[src/rtl/bpb_update_ctrl.sv]
// -----------------------------------------------------------------------------
// bpb_update_ctrl
//
// Decouples branch resolution in EX from the branch-prediction-buffer (BPB)
// write port. Resolved branches are pushed into a small FIFO and drained to the
// BPB whenever the write port is free and the pipeline is not stalled. In
// parallel, each accepted resolve is compared against the prediction made for
// it. A wrong direction, or a wrong target for a correctly predicted taken
// branch, raises a one-cycle fetch redirect and bumps a saturating counter.
//
// Ports
//   clk_i              clock, all state updates on the rising edge
//   rst_i              asynchronous reset, active low
//   stall_i            pipeline stall, blocks draining
//   flush_i            pipeline flush, blocks accepting (queued entries kept)
//   resolve_valid_i    EX presents a resolved branch
//   resolve_pc_i       branch PC
//   resolve_target_i   resolved target
//   resolve_taken_i    resolved direction
//   pred_taken_i       predicted direction
//   pred_addr_i        predicted target
//   resolve_ready_o    queue can accept a resolve this cycle
//   upd_valid_o        BPB write request valid (head of queue)
//   upd_pc_o           head entry PC
//   upd_taken_o        head entry direction
//   upd_target_o       head entry target
//   upd_ready_i        BPB write port free this cycle
//   mispredict_o       one-cycle redirect pulse
//   redirect_addr_o    fetch redirect address
//   full_o / empty_o   queue occupancy flags
//   mispredict_cnt_o   saturating mispredict count
// -----------------------------------------------------------------------------
module bpb_update_ctrl #(
  parameter int DEPTH = 4,
  parameter int PTR_W = 2
) (
  input  logic        clk_i,
  input  logic        rst_i,
  input  logic        stall_i,
  input  logic        flush_i,
  input  logic        resolve_valid_i,
  input  logic [31:0] resolve_pc_i,
  input  logic [31:0] resolve_target_i,
  input  logic        resolve_taken_i,
  input  logic        pred_taken_i,
  input  logic [31:0] pred_addr_i,
  output logic        resolve_ready_o,
  output logic        upd_valid_o,
  output logic [31:0] upd_pc_o,
  output logic        upd_taken_o,
  output logic [31:0] upd_target_o,
  input  logic        upd_ready_i,
  output logic        mispredict_o,
  output logic [31:0] redirect_addr_o,
  output logic        full_o,
  output logic        empty_o,
  output logic [15:0] mispredict_cnt_o
);

  typedef struct packed {
    logic [31:0] pc;
    logic        taken;
    logic [31:0] target;
  } entry_t;

  entry_t             r_mem [DEPTH];
  logic [PTR_W-1:0]   r_head;
  logic [PTR_W-1:0]   r_tail;
  logic [PTR_W:0]     r_count;
  logic               r_mispredict;
  logic [31:0]        r_redirect_addr;
  logic [15:0]        r_mispredict_cnt;

  logic               w_push;
  logic               w_pop;
  logic               w_mispredict;
  entry_t             w_head;

  // Flags come from the registered count only, so ready never depends on a
  // same-cycle pop.
  assign empty_o         = (r_count == '0);
  assign full_o          = (r_count == (PTR_W+1)'(DEPTH));
  assign resolve_ready_o = !full_o && !flush_i;
  assign upd_valid_o     = !empty_o && !stall_i;

  assign w_push = resolve_valid_i && resolve_ready_o;
  assign w_pop  = upd_valid_o && upd_ready_i;

  // Target only matters when both resolution and prediction say taken.
  assign w_mispredict = (resolve_taken_i != pred_taken_i) ||
                        (resolve_taken_i && pred_taken_i &&
                         (resolve_target_i != pred_addr_i));

  assign w_head       = r_mem[r_head];
  assign upd_pc_o     = w_head.pc;
  assign upd_taken_o  = w_head.taken;
  assign upd_target_o = w_head.target;

  assign mispredict_o     = r_mispredict;
  assign redirect_addr_o  = r_redirect_addr;
  assign mispredict_cnt_o = r_mispredict_cnt;

  // NOTE: entry storage has no reset; validity is tracked solely by the
  // pointers and count, so clearing it would only add reset fan-out.
  always_ff @(posedge clk_i) begin
    if (w_push) begin
      r_mem[r_tail] <= '{pc: resolve_pc_i, taken: resolve_taken_i,
                         target: resolve_target_i};
    end
  end

  // NOTE: sequential state uses non-blocking assignments so every register
  // samples pre-edge values regardless of statement order.
  always_ff @(posedge clk_i or negedge rst_i) begin
    if (!rst_i) begin
      r_head  <= '0;
      r_tail  <= '0;
      r_count <= '0;
    end else begin
      if (w_push) r_tail <= r_tail + PTR_W'(1);
      if (w_pop)  r_head <= r_head + PTR_W'(1);
      case ({w_push, w_pop})
        2'b10:   r_count <= r_count + (PTR_W+1)'(1);
        2'b01:   r_count <= r_count - (PTR_W+1)'(1);
        default: r_count <= r_count;
      endcase
    end
  end

  // Redirect path is independent of stall: it reacts to acceptance only.
  always_ff @(posedge clk_i or negedge rst_i) begin
    if (!rst_i) begin
      r_mispredict     <= 1'b0;
      r_redirect_addr  <= 32'h0;
      r_mispredict_cnt <= 16'h0;
    end else begin
      r_mispredict <= w_push && w_mispredict;
      if (w_push && w_mispredict) begin
        r_redirect_addr <= resolve_taken_i ? resolve_target_i
                                           : (resolve_pc_i + 32'd4);
        if (r_mispredict_cnt != 16'hFFFF) begin
          r_mispredict_cnt <= r_mispredict_cnt + 16'd1;
        end
      end
    end
  end

endmodule

[config.mk]
export PLATFORM = asap7
export DESIGN_NAME = bpb_update_ctrl
export DESIGN_NICKNAME = d
export VERILOG_FILES = /design/src/rtl/bpb_update_ctrl.sv
export SDC_FILE = /design/constraint.sdc
export NUM_CORES = 1
export LEC_CHECK = 0
export BUFFER_PORTS_ARGS = -buffer_cell BUFx2_ASAP7_75t_R
export CORE_MARGIN = 2.5
export CORE_UTILIZATION = 59
export CORNER = TC
export CTS_CLUSTER_SIZE = 25
export DETAILED_ROUTE_END_ITERATION = 6
export GPL_TIMING_DRIVEN = 0
export PLACE_DENSITY = 0.84
export SKIP_CTS_REPAIR_TIMING = 1
export SYNTH_ARGS = -nofsm -noshare
export SYNTH_HDL_FRONTEND = slang
export SYNTH_SLANG_ARGS = --single-unit
[constraint.sdc]
# times in ps, capacitances in fF
create_clock -name clk_i -period 440 [get_ports clk_i]
set_input_delay 0 -clock clk_i [delete_from_list [all_inputs] [get_ports clk_i]]
set_output_delay 0 -clock clk_i [all_outputs]
set_load 1 [all_outputs]
-- Yosys cells after proc, flatten, opt, wreduce, memory -nomap -nowiden
Memories as Yosys holds them, arrays and structs flattened.
Cells that the tools add are included.
- add/sub/neg operators: 6
- eq/ne operators: 6
- muxes and demuxes: 4
- reduce and logical (&&, ||, !) cells: 15
- operators with widths (cell ; count):
    adder 32 x 3 -> 32 bit (second input constant) ; 1
    two-way mux 32 bit ; 1
    inequality test 32 bit ; 1
    adder 16 x 1 -> 16 bit (second input constant) ; 1
    inequality test 16 bit (second input constant) ; 1
    logical AND 1 bit ; 7
    case mux 3 bit (2 select lines) ; 1
    adder 2 x 1 -> 2 bit (second input constant) ; 2
    logical NOT 1 bit ; 4
    adder 3 x 1 -> 3 bit (second input constant) ; 1
    equality test 3 bit (second input constant) ; 1
    logical NOT 3 bit ; 1
    subtractor 3 x 1 -> 3 bit (second input constant) ; 1
    equality test 2 x 1 -> 1 bit (second input constant) ; 1
    equality test 2 bit (second input constant) ; 1
    two-way mux 1 bit ; 2
    AND reduction 2 bit ; 1
    nonzero test 2 bit ; 1
    logical OR 1 bit ; 1
    inequality test 1 bit ; 1
- flip-flop bits (word level): 56
- bits in writable memories: 260
- bits of input ports: 104
- output and inout port bits: 118
- word-level logic and storage cells: 38
- memories: 1
- memories (memory ; depth ; bits a word ; rd ports ; clocked after memory_dff ; wr ports ; line ; RTL):
    r_mem ; 4 ; 65 ; 1 ; 0 ; 1 ; 66 ; entry_t r_mem [DEPTH];

-- Depth between registers and ports, before layout
Gate-level depths: netlist (run 1).
- depth after elaboration: 6
- gate-level depth with buffers: 9
- gate-level depth less buffers: 7

-- Worst setup path before layout (run 1)
No wires, ideal clock.
- path type: reg2reg
- start: register r_mispredict_cnt[2], in the netlist mispredict_cnt_o[2]
- end: register r_mispredict_cnt[7], in the netlist mispredict_cnt_o[7]
- library setup time: 28.6 ps
- data arrival time: 330.4 ps
- required time: 411.4 ps
- slack: 81.0 ps
- stages on the path, launching flop included: 8
- buffers on the path: 0
- clock period less this slack: 359.0 ps
- path through: DFFASRHQNx1 > OR4x1 > OR5x1 > OR4x1 > OR4x1 > AND4x1 > AND4x1 > XNOR2x1
- longest elaborated chain between the ends: 2
- elaborated cells between the ends (all ways): 3
- those cells by class: add/sub (1); eq/ne (1); reduce/logical (1)
- RTL lines (what ; line ; RTL):
    start: declaration ; 72 ; logic [15:0] r_mispredict_cnt;
    start signal: assignment ; 142 ; r_mispredict_cnt <= r_mispredict_cnt + 16'd1;
    parallel branches: the longest is 2 deep, another holds adder 16 x 1 -> 16 bit ; -- ;
Several ways; the timed one is not identified.
A chain may end at the register's enable or synchronous reset.

-- Worst setup path after layout (run 1)
- start: register r_count[0]
- end: memory r_mem[1][33] (netlist name)
- longest elaborated chain between the ends: 6
- RTL lines (what ; line ; RTL):
    start: declaration ; 69 ; logic [PTR_W:0] r_count;
    start signal: assignment ; 123 ; 2'b10: r_count <= r_count + (PTR_W+1)'(1);
    start signal: assignment ; 124 ; 2'b01: r_count <= r_count - (PTR_W+1)'(1);
    start signal: assignment ; 125 ; default: r_count <= r_count;
    equality test 3 bit ; 82 ; assign full_o = (r_count == (PTR_W+1)'(DEPTH));
    logical NOT 1 bit ; 83 ; assign resolve_ready_o = !full_o && !flush_i;
    logical AND 1 bit ; 83 ;
    logical AND 1 bit ; 86 ; assign w_push = resolve_valid_i && resolve_ready_o;
    two-way mux 1 bit ; 106 ; if (w_push) begin
    two-way mux 1 bit (implied by the code) ; 107 ; r_mem[r_tail] <= '{pc: resolve_pc_i, taken: resolve_taken_i,
    end: declaration ; 66 ;
Every way passes these cells.

==> results of run 1 <==
## worst register-to-register path: cells and delay by family, from the launching register on
family | cells | stage delay, ps
compound gates | 2 | 54
buf+inv | 3 | 127
flops | 1 | 80
simple gates | 4 | 139
## through the flow
| step | setup slack, ps | instance area, µm² |
|---|---|---|
| 6_report | 34.8 | 282 |
| 4_1_cts | 51.1 | 257 |
| 3_3_place_gp | 57.2 | 247 |
| 2_1_floorplan | 81.0 | 227 |
| 3_5_place_dp | 53.0 | 247 |
| 5_1_grt | 28.4 | 282 |
## cells in the mapped netlist (2+ instances only)
cell type    count
OR2x2            2
AO22x2          23
AO21x2           5
OA211x2         85
BUFx2          119
XNOR2x2         22
AOI21x1          6
NAND2x1         85
AO22x1           8
AND2x2           8
AND3x1          28
AOI22x1          3
XOR2x2          27
BUFx3            7
OA21x2          31
AO21x1         397
XNOR2x1          7
AND5x1           4
AND4x1          16
NAND3x1          2
INVx1          218
DFFASRHQNx1     56
DFFHQNx1       260
OR4x1           11
OAI22x1          8
OR5x1            3
NOR2x1         332
OR3x1            5
## path summary, 6_finish.rpt
path,start,to,slack (ps),cells after the start
max,r_count[0],r_mem[1][33],35,9
min,resolve_pc_i[31],r_mem[2][64],2,6
max reg2reg,r_count[0],r_mem[1][33],35,9
min reg2reg,redirect_addr_o[0],redirect_addr_o[0],57,1
max in group asynchronous,rst_i,redirect_addr_o[6],387,7
min in group asynchronous,rst_i,r_count[0],5,7
## sequential cells by signal, summed over array words and instances (netlist names)
| register | flops |
|---|---|
| r_tail | 2 |
| r_count | 3 |
| mispredict_o | 1 |
| redirect_addr_o | 32 |
| mispredict_cnt_o | 16 |
| r_head | 2 |
| r_mem | 260 |
## logic make-up after synthesis
kind of cell / synth area share, %
other: 0.0195
DFF: 43.2
buffers and inverters: 8.37
AOI/OAI and AO/OA: 24.6
xor gates and xnor gates: 4.04
and+or+nand+nor: 19.8
## routing by layer
metal	routed length, µm	vias to the layer above
M6	3	0
M1	-	7072
M4	1110	222
M2	2000	10100
M7	0	-
M3	3280	1669
M5	257	6
## power by group
part,leakage [nW],internal [mW],switching [mW],total [mW]
sequential,69.8,1.62,0.339,1.96
clock,12.9,0.411,0.307,0.718
combinational,137,1.29,1.07,2.36
## cell type report
type | count | area share, %
Buffer | 126 | 3.30
Clock buffer | 70 | 3.53
Inverter | 218 | 3.38
Multi-Input combinational cell | 1121 | 38.6
Sequential cell | 316 | 34.4
Tap cell | 142 | 1.47
Tie cell | 56 | 0.870
Timing Repair Buffer | 552 | 14.4
==> impl_metrics.csv, run 1 <==
group,metric,value,unit
finish,utilization,75.6,%
finish,final_cell_mix,"BUFx2 (682), AO21x1 (397), NOR2x1 (332)",
grt,top_usage_layer,"M2",
floorplanning,core_region_area,373,µm²
clocking,clockRootBuffer,"BUFx4",
detailed_routing,wl_per_cell,2.56,µm
power,p_per_area,17900,nW/µm²
synth,synth_top_area_cell,"DFFHQNx1",
critical_path,required,532,ps
synth,synthArstFlopShare,17.7,%
synth,yosys_warnings,1,
critical_path,cp.arrival,497,ps
clocking,cts.sinks,316,
detailed_routing,drt_first_pass_iters,4,
critical_path,max_stage_delay,80,ps
detailed_routing,wirelength,6.66,mm
floorplanning,die_h,24.5,µm
synth,syn_avg_cell_area,0.126,µm²
finish,fin_cells,2601,
timing,rsz0062_at_grt,"no",
grt,first_global_vias,15300,
critical_path,crit_path_frequent_cell,"BUFx2",
synth,yosys.area.top_type_share,33.7,%
timing,fin_crit,405,ps
power,leakagePower,220,nW
timing,finalHoldViolCount,0,
grt,grt_start_max_net_pins,57,
timing,fin_worst_skew,6.71,ps
finish,drive_gt1_share,38.8,%
clocking,cts_buffer_depth,3,
critical_path,crit_fanout,10,
finish,multi_input_area,109,µm²
timing,finalSetupViolations,0,
timing,hold_slack,1.55,ps
critical_path,crit_chain,"NAND2x1, OA21x2, AND2x2, AND3x1, BUFx2, BUFx2, NOR2x1, AO21x1, BUFx2",
finish,nFillCells,1658,
floorplanning,initial_utilization,60.3,%
timing,max_slew_margin,65.2,%
power,ir_worst_vdd,5.62,mV
synth,synth_ff_type,"DFFHQNx1",
detailed_routing,vias,19100,
floorplanning,die_area,601,µm²
synth,ys_ff_latch,316,
detailed_routing,ant_nets,0,
power,p_total,5.04,mW
timing,maxSlewViolCount,0,
grt,m3_usage,22.3,%
flow_run,drv.max_cap_violation_count,0,
grt,grt_pass1_wl,8.63,mm
place,portBuffers,215,
synth,synth_area,225,µm²
clocking,cts_buffers,39,
grt,track_usage,11.1,%
timing,finalCritPeriodShare,92.1,%
synth,synth_area_leaders,"DFFHQNx1 (34%), AO21x1 (15%), NOR2x1 (13%)",
critical_path,critPathBufInv,3,
floorplanning,die_w,24.5,µm
synth,seq_area_frac_synth,43.2,%
timing,fmax,2470,MHz
synth,yosysUniqueCellTypes,32,
clocking,h-tree-depth,2,
floorplanning,io_pins,222,
outcome,status,"finished, final reports clean",
timing,worst_pin_slew,111,ps
grt,grtUsagem2,24.1,%
detailed_routing,drc,0,
finish,area_growth_syn_to_layout,25.3,%
timing,tns,0,ps
detailed_routing,drt-initial-drc-count,379,
grt,grt-ovfl-total,0,
synth,synthCells,1782,
place,dp_hpwl,4.48,mm
detailed_routing,vias_per_cell,7.32,
critical_path,setup.worst_path.end_class,"flip-flop",
finish,regArea,97.0,µm²
place,gp_congestion,0.605,
finish,fin_nets,2534,
critical_path,cp_slowest_cell,"DFFASRHQNx1",
floorplanning,num_rows,71,
critical_path,crit_type,"flip-flop to flip-flop",
hold_path,hold_class,"input pin to flip-flop",
clocking,cts_tree,"built",
clocking,clk_latency,97,ps
clocking,clk_pin_slew,16,ps
place,dp_cells,2194,
finish,n_antenna_cell,0,
grt,use_m4,4.66,%
critical_path,critPathTopFamily,"simple AND/OR/NAND/NOR gates",
finish,mostFrequentLayoutCell,"BUFx2",
critical_path,cp-start-kind,"flip-flop",
Note: power is estimated with default switching activity, not from simulation.
==> run 2: changes to the inputs <==
CORE_UTILIZATION = 60   (was 59)
PLACE_DENSITY = 0.86   (was 0.84)
clock period = 495 ps   (was 440 ps; I/O delays follow)
==> impl_metrics.csv, run 2 (same netlist as run 1, synthesis figures left out) <==
group,metric,value,unit
detailed_routing,drt-initial-drc-count,358,
finish,fin_nets,2536,
power,p_per_area,15800,nW/µm²
floorplanning,core_region_area,364,µm²
place,dp_cells,2192,
critical_path,rr_endpoint,"r_mem[0][37]",
finish,n_antenna_cell,0,
finish,final_cell_area,281,µm²
critical_path,ff2ff_path_depth,9,
critical_path,crit_end,"r_mem[0][37]",
power,clock_power_share,13.5,%
clocking,h-tree-depth,2,
place,placed_cell_area,247,µm²
critical_path,setup.worst_path.end_class,"flip-flop",
clocking,cts_buffer_depth,3,
clocking,clk_pin_slew,16,ps
floorplanning,num_rows,70,
floorplanning,io_pins,222,
finish,mostFrequentLayoutCell,"BUFx2",
hold_path,hold_path_depth,6,
outcome,status,"finished, final reports clean",
grt,first_global_vias,15300,
timing,finalSetupViolations,0,
critical_path,required,585,ps
place,dp_hpwl,4.47,mm
timing,fin_worst_skew,6.65,ps
power,ir_worst_vdd,4.59,mV
floorplanning,initial_utilization,61.7,%
timing,finalHoldViolCount,0,
power,p_total,4.45,mW
finish,area_growth_syn_to_layout,25.0,%
clocking,cts_buffers,38,
grt,grt-ovfl-total,0,
timing,hold_slack,2.85,ps
place,gp_congestion,0.585,
power,seq_power_share,39.2,%
power,leakagePower,219,nW
detailed_routing,dr_wl_m3,3.25,mm
grt,grt_start_max_net_pins,57,
detailed_routing,wirelength,6.69,mm
detailed_routing,wl_per_cell,2.57,µm
clocking,clk_latency,97,ps
timing,tns,0,ps
finish,nFillCells,1631,
timing,fmax,2420,MHz
detailed_routing,wl_m4,1.15,mm
power,p_comb_share,47.3,%
finish,largest_reg_flops,260,
power,p_sw,1.52,mW
detailed_routing,drc,0,
timing,maxSlewViolCount,0,
place,portBuffers,215,
grt,grt_pass1_wl,8.53,mm
power,p_sw_share,34.3,%
critical_path,cp_slowest_cell,"DFFASRHQNx1",
detailed_routing,vias_per_cell,7.44,
critical_path,crit_fanout,10,
floorplanning,die_h,24.4,µm
floorplanning,die_area,593,µm²
critical_path,reg2reg_from,"r_count[0]",
clocking,clockRootBuffer,"BUFx4",
finish,top_register,"r_mem",
critical_path,crit_chain,"NAND2x1, OA21x2, AND2x2, AND3x1, BUFx2, BUFx2, NOR2x1, AO21x1, BUFx2",
critical_path,reg2reg_slack,81,ps
critical_path,crit_path_frequent_cell,"BUFx2",
critical_path,max_stage_delay,81,ps
power,p_int,2.92,mW
hold_path,hold_class,"input pin to flip-flop",
critical_path,cp.arrival,504,ps
critical_path,crit_type,"flip-flop to flip-flop",
critical_path,cp-start-kind,"flip-flop",
timing,fin_crit,414,ps
clocking,cts.sinks,316,
clocking,cts_tree,"built",
finish,drive_gt1_share,38.7,%
finish,fin_cells,2597,
grt,track_usage,11.3,%
detailed_routing,m2_length,2.04,mm
detailed_routing,ant_nets,0,
floorplanning,die_w,24.4,µm
critical_path,worstSetupStartpoint,"r_count[0]",
timing,rsz0062_at_grt,"no",
timing,finalCritPeriodShare,83.5,%
detailed_routing,vias,19300,
timing,max_slew_margin,30.7,%
finish,final_cell_mix,"BUFx2 (686), AO21x1 (397), NOR2x1 (332)",
detailed_routing,drt_first_pass_iters,4,
timing,worst_pin_slew,222,ps
flow_run,drv.max_cap_violation_count,0,
[run 2: how the worst min path moves through the flow]
| stage | startpoint | end | slack [ps] |
|---|---|---|---|
| after CTS | resolve_target_i[16] | r_mem[2][16] | -69 |
| after floorplan | rst_i | mispredict_cnt_o[0] | -21 |
| after global placement | resolve_pc_i[31] | r_mem[2][64] | 33 |
| after detailed placement | resolve_target_i[16] | r_mem[2][16] | 33 |
| after global routing | resolve_target_i[16] | r_mem[0][16] | 2 |
| final | resolve_target_i[16] | r_mem[0][16] | 3 |
[run 2: final cells by class]
cell class                      count  area, µm²  area share, %
Timing Repair Buffer              555       40.6           14.4
Multi-Input combinational cell   1121        109           38.7
Sequential cell                   316       97.0           34.5
Tie cell                           56       2.45          0.872
Buffer                            126       9.29           3.31
Tap cell                          140       4.08           1.45
Clock buffer                       65       9.14           3.25
Inverter                          218       9.54           3.39
[run 2: per-layer routing]
layer / GRT usage [%] / vias up / part of all wire, %
M1: - / 7071 / -
M6: 0 / 0 / 0
M5: 2.94 / 0 / 3.6
M4: 4.11 / 221 / 17
M2: 25.9 / 10200 / 30
M7: 0 / - / 0
M3: 22.2 / 1851 / 49
[run 2: worst max-delay path: cells and delay by family, from the launching register on]
family / cells / cell delay, ps
compound gates: 2 / 54
buf+inv: 3 / 127
flops: 1 / 81
simple gates: 4 / 136
[run 2: power groups by stage]
stage	logic, mW	clock network (mW)	registers, mW
5_1_grt	2.20	0.621	1.76
3_5_place_dp	1.94	0	1.76
6_report	2.10	0.602	1.74
4_1_cts	1.95	0.596	1.74
2_1_floorplan	1.48	0	1.73
3_3_place_gp	1.91	0	1.75
[run 2: per-stage QoR]
stage          util, %  setup slack, ps
3_5_place_dp      67.8              104
5_1_grt           77.1             78.2
6_report          77.1             81.5
3_3_place_gp      67.8              110
2_1_floorplan        -              136
4_1_cts           70.3              101
==> run 3: changes to the inputs <==
CORE_UTILIZATION = 53   (was 60)
PLACE_DENSITY = 0.8   (was 0.86)
clock period = 339 ps   (was 495 ps; I/O delays follow)
==> impl_metrics.csv, run 3 (same netlist as run 1, synthesis figures left out) <==
group,metric,value,unit
outcome,status,"finished, violations left",
outcome,violations,"negative setup slack",
clocking,cts_buffers,39,
grt,grt_pass1_wl,8.78,mm
timing,hold_slack,3.73,ps
timing,rsz0062_at_grt,"yes",
detailed_routing,drt_first_pass_iters,4,
clocking,clockRootBuffer,"BUFx4",
timing,worst_slack,-23.1,ps
floorplanning,io_pins,222,
timing,finalHoldViolCount,0,
detailed_routing,ant_nets,0,
detailed_routing,vias_per_cell,7.34,
detailed_routing,wirelength,6.98,mm
timing,finalSetupViolations,51,
timing,fin_worst_skew,8.43,ps
floorplanning,num_rows,75,
clocking,cts_tree,"built",
floorplanning,die_area,655,µm²
clocking,clk_pin_slew,16,ps
power,p_total,7.03,mW
critical_path,crit_fanout,7,
timing,maxSlewViolCount,0,
floorplanning,initial_utilization,54.1,%
clocking,cts.sinks,316,
clocking,h-tree-depth,2,
power,ir_worst_vdd,9.08,mV
grt,grtUsagem2,24.3,%
detailed_routing,drc,0,
place,gp_congestion,0.583,
detailed_routing,vias,19300,
finish,area_growth_syn_to_layout,31.3,%
timing,worst_pin_slew,112,ps
timing,finalCritPeriodShare,107,%
critical_path,setup.worst_path.end_class,"flip-flop",
grt,grt_start_max_net_pins,57,
floorplanning,die_h,25.6,µm
grt,first_global_vias,15200,
clocking,clk_latency,101,ps
timing,fin_crit,362,ps
place,portBuffers,215,
finish,fin_nets,2556,
finish,mostFrequentLayoutCell,"BUFx2",
grt,m3_usage,20.9,%
finish,drive_gt1_share,40.3,%
flow_run,drv.max_cap_violation_count,0,
critical_path,required,419,ps
timing,tns,-338,ps
place,dp_slack,-37.1,ps
timing,max_slew_margin,65.0,%
grt,use_m4,3.92,%
timing,fmax,2760,MHz
critical_path,cp-start-kind,"flip-flop",
critical_path,crit_type,"flip-flop to flip-flop",
finish,largest_reg_flops,260,
grt,top_usage_layer,"M2",
hold_path,hold_class,"input pin to flip-flop",
finish,final_cell_mix,"BUFx2 (552), AO21x1 (397), NOR2x1 (318)",
floorplanning,core_region_area,416,µm²
detailed_routing,wl_per_cell,2.65,µm
grt,grt-ovfl-total,0,
finish,top_register,"r_mem",
detailed_routing,drt-initial-drc-count,376,
critical_path,cp.arrival,442,ps
power,p_per_area,23800,nW/µm²
place,dp_hpwl,4.59,mm
grt,track_usage,10.7,%
finish,n_antenna_cell,0,
floorplanning,die_w,25.6,µm
clocking,cts_buffer_depth,3,
power,leakagePower,243,nW
finish,nFillCells,1934,
==> run 3: cell types whose count changed in the layout (fill, tap and decap cells not counted), moves of 4 or more <==
cell     change
BUFx4f      +19
BUFx2      -134
NOR2x1      -14
BUFx3       +78
AND3x1       -4
NOR2x2      +14
NAND2x1      -4
BUFx6f      +18
BUFx12f     +37
NAND2x2      +4
==> run 3: layout make-up <==
class	instances	area [µm²]	area share, %
Clock buffer	68	9.61	3.26
Tie cell	56	2.45	0.830
Buffer	126	15.1	5.10
Sequential cell	316	97.0	32.9
Timing Repair Buffer	574	46.6	15.8
Multi-Input combinational cell	1121	110	37.3
Inverter	218	9.55	3.24
Clock inverter	3	0.219	0.0741
Tap cell	150	4.37	1.48
==> run 3: metal layers <==
layer,routed length [µm],vias up
M1,-,7115
M2,2160,10300
M3,3380,1655
M4,1160,232
M5,268,6
M6,6,0
M7,0,-
==> run 3: worst paths after layout <==
check	from	end	slack [ps]	cells after the start
worst max-delay path	mispredict_cnt_o[1]	mispredict_cnt_o[13]	-23	7
worst min-delay path	resolve_pc_i[24]	r_mem[1][57]	4	6
worst max register to register	mispredict_cnt_o[1]	mispredict_cnt_o[13]	-23	7
worst min register to register	redirect_addr_o[1]	redirect_addr_o[1]	57	1
max in group asynchronous	rst_i	redirect_addr_o[12]	267	8
min in group asynchronous	rst_i	r_count[0]	24	8
==> run 3: report_power, final <==
group	total [mW]	internal (mW)	leakage, nW	switching (mW)
sequential	2.55	2.10	69.8	0.448
clock	0.926	0.519	12.7	0.407
combinational	3.56	2.05	161	1.51
total	7.03	4.67	243	2.36
==> run 3: critical path: stages, from the launching register on <==
cell,delay [ps]
DFFASRHQNx1,72
OR4x1,46
OR5x1,50
OR4x1,45
OR4x2,54
AND3x1,26
AND4x1,20
XNOR2x2,28
==> run 3: metrics by stage <==
stage / std cells / cell area (µm²) / utilization [%]
floorplan: 1837 / 227 / -
global placement: 2202 / 247 / 59.5
detailed placement: 2202 / 247 / 59.5
CTS: 2273 / 257 / 61.9
global route: 2632 / 295 / 71.0
finish: 2632 / 295 / 71.0
